`config.mk`:
```
export PLATFORM = ihp-sg13g2
export DESIGN_NAME = itch_feed_encoder
export DESIGN_NICKNAME = d
export VERILOG_FILES = /design/src/rtl/itch_pkg.sv /design/src/rtl/sync_fifo.sv /design/src/rtl/itch_feed_encoder.sv
export SDC_FILE = /design/constraint.sdc
export NUM_CORES = 2
export LEC_CHECK = 0
export BUFFER_PORTS_ARGS = -buffer_cell sg13g2_buf_2
export CELL_PAD_IN_SITES_DETAIL_PLACEMENT = 1
export CELL_PAD_IN_SITES_GLOBAL_PLACEMENT = 2
export CORE_UTILIZATION = 44
export CTS_BUF_LIST = sg13g2_buf_4
export DETAILED_ROUTE_END_ITERATION = 7
export HOLD_SLACK_MARGIN = 0.03
export PLACE_DENSITY = 0.81
export SKIP_CTS_REPAIR_TIMING = 1
export SLEW_MARGIN = 10
export SYNTH_ARGS = -nofsm -noshare
export SYNTH_HDL_FRONTEND = slang
export SYNTH_HIERARCHICAL = 1
export SYNTH_SLANG_ARGS = --single-unit
```
`constraint.sdc`:
```
create_clock -name clk -period 1.9 [get_ports clk]
set_input_delay 0.38 -clock clk [delete_from_list [all_inputs] [get_ports clk]]
set_output_delay 0.38 -clock clk [all_outputs]
set_load 0.05 [all_outputs]
```
`src/rtl/itch_pkg.sv`:
```
// Shared ITCH feed definitions: beat type codes, action encoding, encoder FSM
// states and the queued event word layout.
package itch_pkg;

  localparam logic [7:0] TYPE_ADD    = 8'h41;  // 'A'
  localparam logic [7:0] TYPE_EXEC   = 8'h45;  // 'E'
  localparam logic [7:0] TYPE_CANCEL = 8'h58;  // 'X'
  localparam logic [7:0] TYPE_DELETE = 8'h44;  // 'D'
  localparam logic [7:0] TYPE_VOL    = 8'h56;  // 'V'
  localparam logic [7:0] TYPE_HB     = 8'h53;  // 'S'

  typedef enum logic [2:0] {
    ACT_ADD    = 3'd0,
    ACT_EXEC   = 3'd1,
    ACT_CANCEL = 3'd2,
    ACT_DELETE = 3'd3
  } action_e;

  typedef enum logic [1:0] {
    ST_IDLE = 2'd0,
    ST_HDR  = 2'd1,
    ST_TRL  = 2'd2,
    ST_HB   = 2'd3
  } state_e;

  // 3 + 32 + 32 + 32 + 1 = 100 bits
  typedef struct packed {
    logic [2:0]  action;
    logic [31:0] symbol;
    logic [31:0] price;
    logic [31:0] volume;
    logic        side;
  } evt_t;

  localparam int EVT_W = $bits(evt_t);

  // Actions 4..7 are illegal and never reach the wire.
  function automatic logic action_legal(input logic [2:0] a);
    return !a[2];
  endfunction

  function automatic logic [7:0] hdr_type(input logic [2:0] a);
    case (a)
      ACT_ADD:    return TYPE_ADD;
      ACT_EXEC:   return TYPE_EXEC;
      ACT_CANCEL: return TYPE_CANCEL;
      ACT_DELETE: return TYPE_DELETE;
      default:    return 8'h00;
    endcase
  endfunction

endpackage

```
`src/rtl/sync_fifo.sv`:
```
// Synchronous FIFO with registered empty flag and a registered ready
// (not-full) flag that is held low while in reset.
module sync_fifo #(
  parameter int WIDTH = 8,
  parameter int DEPTH = 16,
  localparam int AW   = $clog2(DEPTH)
) (
  input  logic             clk,
  input  logic             rst_n,
  input  logic             push_i,
  input  logic [WIDTH-1:0] data_i,
  input  logic             pop_i,
  output logic [WIDTH-1:0] data_o,
  output logic             empty_o,
  output logic             ready_o
);

  logic [WIDTH-1:0] mem_q [DEPTH];
  logic [AW-1:0]    wr_q, rd_q;
  logic [AW:0]      cnt_q, cnt_d;
  logic             empty_q, ready_q;
  logic             do_push, do_pop;

  assign do_push = push_i && ready_q;
  assign do_pop  = pop_i && !empty_q;
  assign data_o  = mem_q[rd_q];
  assign empty_o = empty_q;
  assign ready_o = ready_q;

  // Occupancy after this cycle's push/pop; flags are derived from it.
  always_comb begin
    cnt_d = cnt_q + (AW+1)'(do_push) - (AW+1)'(do_pop);
  end

  // Pointers, count and flags.
  always_ff @(posedge clk) begin
    if (!rst_n) begin
      wr_q    <= '0;
      rd_q    <= '0;
      cnt_q   <= '0;
      empty_q <= 1'b1;
      ready_q <= 1'b0;
    end else begin
      if (do_push) wr_q <= wr_q + AW'(1);
      if (do_pop)  rd_q <= rd_q + AW'(1);
      cnt_q   <= cnt_d;
      empty_q <= (cnt_d == '0);
      ready_q <= (cnt_d != (AW+1)'(DEPTH));
    end
  end

  // Storage; contents are don't-care until written.
  always_ff @(posedge clk) begin
    if (do_push) mem_q[wr_q] <= data_i;
  end

endmodule

```
`src/rtl/itch_feed_encoder.sv`:
```
// ITCH feed encoder: queues order-book events and serialises each into a
// header + trailer beat pair, with heartbeat beats while idle.
module itch_feed_encoder
  import itch_pkg::*;
#(
  parameter int FIFO_DEPTH       = 16,
  parameter int HEARTBEAT_CYCLES = 1024,
  parameter int SEQ_WIDTH        = 24
) (
  input  logic        clk,
  input  logic        rst_n,
  input  logic        evt_valid,
  output logic        evt_ready,
  input  logic [2:0]  evt_action,
  input  logic [31:0] evt_symbol,
  input  logic [31:0] evt_price,
  input  logic [31:0] evt_volume,
  input  logic        evt_side,
  output logic        tx_valid,
  input  logic        tx_ready,
  output logic [63:0] tx_data,
  output logic [7:0]  tx_type,
  output logic [31:0] msgs_sent,
  output logic [31:0] beats_sent,
  output logic [15:0] illegal_events
);

  localparam bit          HB_EN   = (HEARTBEAT_CYCLES != 0);
  localparam logic [31:0] HB_LAST = HB_EN ? 32'(HEARTBEAT_CYCLES - 1) : 32'd0;

  evt_t fifo_din, fifo_dout;
  logic fifo_empty, fifo_pop;

  assign fifo_din = {evt_action, evt_symbol, evt_price, evt_volume, evt_side};

  sync_fifo #(.WIDTH(EVT_W), .DEPTH(FIFO_DEPTH)) u_fifo (
    .clk     (clk),
    .rst_n   (rst_n),
    .push_i  (evt_valid && evt_ready),
    .data_i  (fifo_din),
    .pop_i   (fifo_pop),
    .data_o  (fifo_dout),
    .empty_o (fifo_empty),
    .ready_o (evt_ready)
  );

  state_e                 state_q, state_d;
  logic [63:0]            data_q, data_d;
  logic [7:0]             type_q, type_d;
  logic [31:0]            vol_q, vol_d;
  logic                   side_q, side_d;
  logic [SEQ_WIDTH-1:0]   seq_q, seq_d;
  logic [31:0]            msgs_q, msgs_d;
  logic [31:0]            beats_q, beats_d;
  logic [15:0]            ill_q, ill_d;
  logic [31:0]            hb_q, hb_d;
  logic                   hs, load_next, finish;
  logic [23:0]            seq24;

  assign tx_valid       = (state_q != ST_IDLE);
  assign hs             = tx_valid && tx_ready;
  assign seq24          = 24'(seq_q);
  assign tx_data        = data_q;
  assign tx_type        = type_q;
  assign msgs_sent      = msgs_q;
  assign beats_sent     = beats_q;
  assign illegal_events = ill_q;

  // Next state, beat formatting, FIFO pop and counter updates.
  always_comb begin
    state_d   = state_q;
    data_d    = data_q;
    type_d    = type_q;
    vol_d     = vol_q;
    side_d    = side_q;
    seq_d     = seq_q;
    msgs_d    = msgs_q;
    beats_d   = beats_q;
    ill_d     = ill_q;
    hb_d      = hb_q;
    fifo_pop  = 1'b0;
    load_next = 1'b0;
    finish    = 1'b0;

    case (state_q)
      ST_IDLE: begin
        if (!fifo_empty) begin
          load_next = 1'b1;
        end else if (HB_EN && hb_q == HB_LAST) begin
          state_d = ST_HB;
          type_d  = TYPE_HB;
          data_d  = {40'h0, seq24};
        end
      end
      ST_HDR: begin
        if (tx_ready) begin
          state_d = ST_TRL;
          type_d  = TYPE_VOL;
          data_d  = {vol_q, side_q, 7'h0, seq24};
        end
      end
      ST_TRL: begin
        if (tx_ready) begin
          finish    = 1'b1;
          state_d   = ST_IDLE;
          load_next = !fifo_empty;
        end
      end
      ST_HB: begin
        if (tx_ready) begin
          finish  = 1'b1;
          state_d = ST_IDLE;
        end
      end
      default: state_d = ST_IDLE;
    endcase

    // Pop and decode; illegal actions are dropped without a beat.
    if (load_next) begin
      fifo_pop = 1'b1;
      if (action_legal(fifo_dout.action)) begin
        state_d = ST_HDR;
        type_d  = hdr_type(fifo_dout.action);
        data_d  = {fifo_dout.symbol, fifo_dout.price};
        vol_d   = fifo_dout.volume;
        side_d  = fifo_dout.side;
      end else begin
        state_d = ST_IDLE;
        if (ill_q != 16'hFFFF) ill_d = ill_q + 16'd1;
      end
    end

    if (hs) beats_d = beats_q + 32'd1;
    if (finish) begin
      seq_d  = seq_q + SEQ_WIDTH'(1);
      msgs_d = msgs_q + 32'd1;
    end

    // Idle timer only runs while nothing is queued or moving.
    if (hs || !fifo_empty)       hb_d = 32'd0;
    else if (state_q == ST_IDLE) hb_d = hb_q + 32'd1;
  end

  // State and datapath registers.
  always_ff @(posedge clk) begin
    if (!rst_n) begin
      state_q <= ST_IDLE;
      data_q  <= '0;
      type_q  <= '0;
      vol_q   <= '0;
      side_q  <= 1'b0;
      seq_q   <= '0;
      msgs_q  <= '0;
      beats_q <= '0;
      ill_q   <= '0;
      hb_q    <= '0;
    end else begin
      state_q <= state_d;
      data_q  <= data_d;
      type_q  <= type_d;
      vol_q   <= vol_d;
      side_q  <= side_d;
      seq_q   <= seq_d;
      msgs_q  <= msgs_d;
      beats_q <= beats_d;
      ill_q   <= ill_d;
      hb_q    <= hb_d;
    end
  end

endmodule

```
==> impl_metrics.yaml <==
synthesis:
  ys_types: 38
  yosysSeqAreaShare: 0.579
  synth_area_mm2: 0.157
  postSynthCellCount: 5612
  yosysTopAreaCellShare: 0.579
  synth_top_area_cell: "dfrbpq_1"
  syn_area_per_cell_um2: 28.1
  synth_ff_type: "dfrbpq_1"
  ys_seq_elements: 1862
  ys_warn_count: 4
  synth.area.top_cells: "dfrbpq_1, mux2_1, mux4_1, buf_8, buf_1"
grt:
  antenna_found_initial: 8
  grt_max_degree: 17
  grt_pass1_wl_um: 484000
  overflow: 0
  grt_pass1_vias: 57500
  grt_use_total: 0.105
floorplan:
  rows: 157
  core-area_mm2: 0.355
  dieArea_mm2: 0.401
  io-pin-count: 258
  taps: 0
  fp.dieW_um: 633
  die_height_um: 633
  start_util: 0.444
worst_setup_path:
  worstPathMaxFanout: 8
  start_kind: "register"
  reg2reg_slack_ps: 100
  worstReg2RegEnd: "tx_data[20]"
  crit_path_end_kind: "register"
  r2r_cells: 8
  worstPathRequired_ps: 2500
  worst_ep_arrival_time_ps: 2400
  critical_path_class: "reg -> reg"
final_layout:
  layout.nets: 8647
  layout_commonest_cell: "tiehi"
  fin_util: 0.525
  drive_gt1_frac: 0.145
  area_growth_pct: 18.2
  layout_common_cells: "tiehi, dfrbpq_1, mux2_1"
  fin_cells: 8778
drt:
  wl_per_cell_um: 38.2
  metal4_length_um: 2710
  drc: 0
  drt_iter0_markers: 2134
  drt-metal2-wl_um: 179000
  dr.pass1.iters: 6
  wirelength_um: 335000
  num_vias: 51400
  dr_wl_metal3_um: 153000
  via_per_inst: 5.85
  ant_nets: 0
min_path:
  min_to: "u_fifo/mem_q[0][19]"
  hold_class: "in -> reg"
  hold_start: "evt_volume[18]"
  hold_depth: 3
sta:
  relSlewSlack: 0.812
  clock_skew_ps: 55.2
  rsz0062_at_grt: "true"
  report.final.slew_viol_count: 0
  setup_viol: 0
  min_period_over_period: 0.949
  hold_slack_ps: 212
  hold_viol: 0
  drv_fanout: 1
  worstMarginPinSlew_ps: 471
  layout_min_cycle_time_ps: 1800
  tns_ps: 0
  max_freq_mhz: 555
power:
  leakage_uw: 11.0
  power.total_uw: 91600
  vdd.ir_drop.worst_mv: 11.2
  power.density_mw_per_mm2: 492
run_status:
  status: "finished, violations left"
  violations: "max-fanout violations"
clocking:
  clkLatencyLatePin_ps: 770
  clk_path_buf_depth: 4
  tritoncts: "built"
  cts_buffers: 419
  path_clk_slew_ps: 50
  cts_root_buf: "buf_4"
  cts_sinks: 1862
  cts_htree_levels: 6
placed_design:
  dpl.hpwl_um: 250000
  io_buffers: 257
  gp_congestion: 0.463
  dp_cells: 8005
flow_run:
  drv_cap: 0
==> where the power goes <==
group / switching [µW] / internal, µW
registers: 1640 / 58100
logic: 5660 / 6490
clock network: 10400 / 9330
total: 17700 / 73900
==> worst max-delay path, stage by stage (launching register included) <==
cell and delay, ps:
dfrbpq_2 200, buf_4 160, buf_2 210, buf_1 200, buf_2 200, mux4_1 260
mux4_1 240, o21ai_1 140, a21oi_1 50
==> logic make-up after synthesis <==
kind of cell / share of synthesized area
AO/OA/AOI/OAI: 0.0167
XOR/XNOR: 0.00986
buffers and inverters: 0.0539
flip-flops: 0.579
multiplexers: 0.307
other: 0.0000922
AND/OR/NAND/NOR: 0.0332
==> cell type report <==
cell class	instances	area, µm²
Multi-Input combinational cell	3075	57800
Antenna cell	2	10.9
Clock inverter	189	1140
Clock buffer	465	6750
Timing Repair Buffer	1274	15500
Inverter	49	274
Fill cell	20800	168000
Sequential cell	1862	91200
Tie cell	1862	13500
==> per-stage QoR <==
step / instance area, µm² / worst slack [ps]
CTS: 184000 / -365
detailed placement: 176000 / -309
floorplan: 171000 / 114
finish: 186000 / 96.6
global route: 186000 / -49.7
global placement: 176000 / -377
==> metal layers <==
layer	GRT usage	vias up	share of wire
Metal2	0.249	24300	0.54
Metal1	-	26800	-
Metal5	0	-	0.00013
Metal3	0.176	327	0.46
Metal4	0.00117	6	0.0081
==> worst max-delay path by stage <==
| stage | startpoint | to | slack, ps |
|---|---|---|---|
| 2_1_floorplan | register | tx_type[0] | 110 |
| 3_3_place_gp | register | tx_data[0] | -380 |
| 3_5_place_dp | register | tx_data[0] | -310 |
| 4_1_cts | state_q[1] | tx_valid | -360 |
| 5_1_grt | state_q[1] | tx_valid | -50 |
| 6_report | register | tx_data[20] | 100 |
==> flip-flops by register name (all words and copies together) (netlist names), named ones only <==
signal	flops
u_fifo/wr_q	4
side_q	1
tx_data	64
vol_q	32
state_q	2
u_fifo/rd_q	4
u_fifo/ready_o	1
seq24	24
hb_q	32
illegal_events	16
msgs_sent	32
u_fifo/mem_q	1600
beats_sent	32
u_fifo/cnt_q	5
u_fifo/empty_o	1
tx_type	8
==> cells in the mapped netlist, drive strengths merged, types with 49 or more instances <==
cell	n
mux4	500
nand4	58
and2	59
xor2	62
nand3	50
a21oi	137
o21ai	101
inv	49
mux2	1615
nor2	162
buf	624
dfrbpq	1862
nand2	129
No activity file was read; power rests on OpenSTA's default activity.
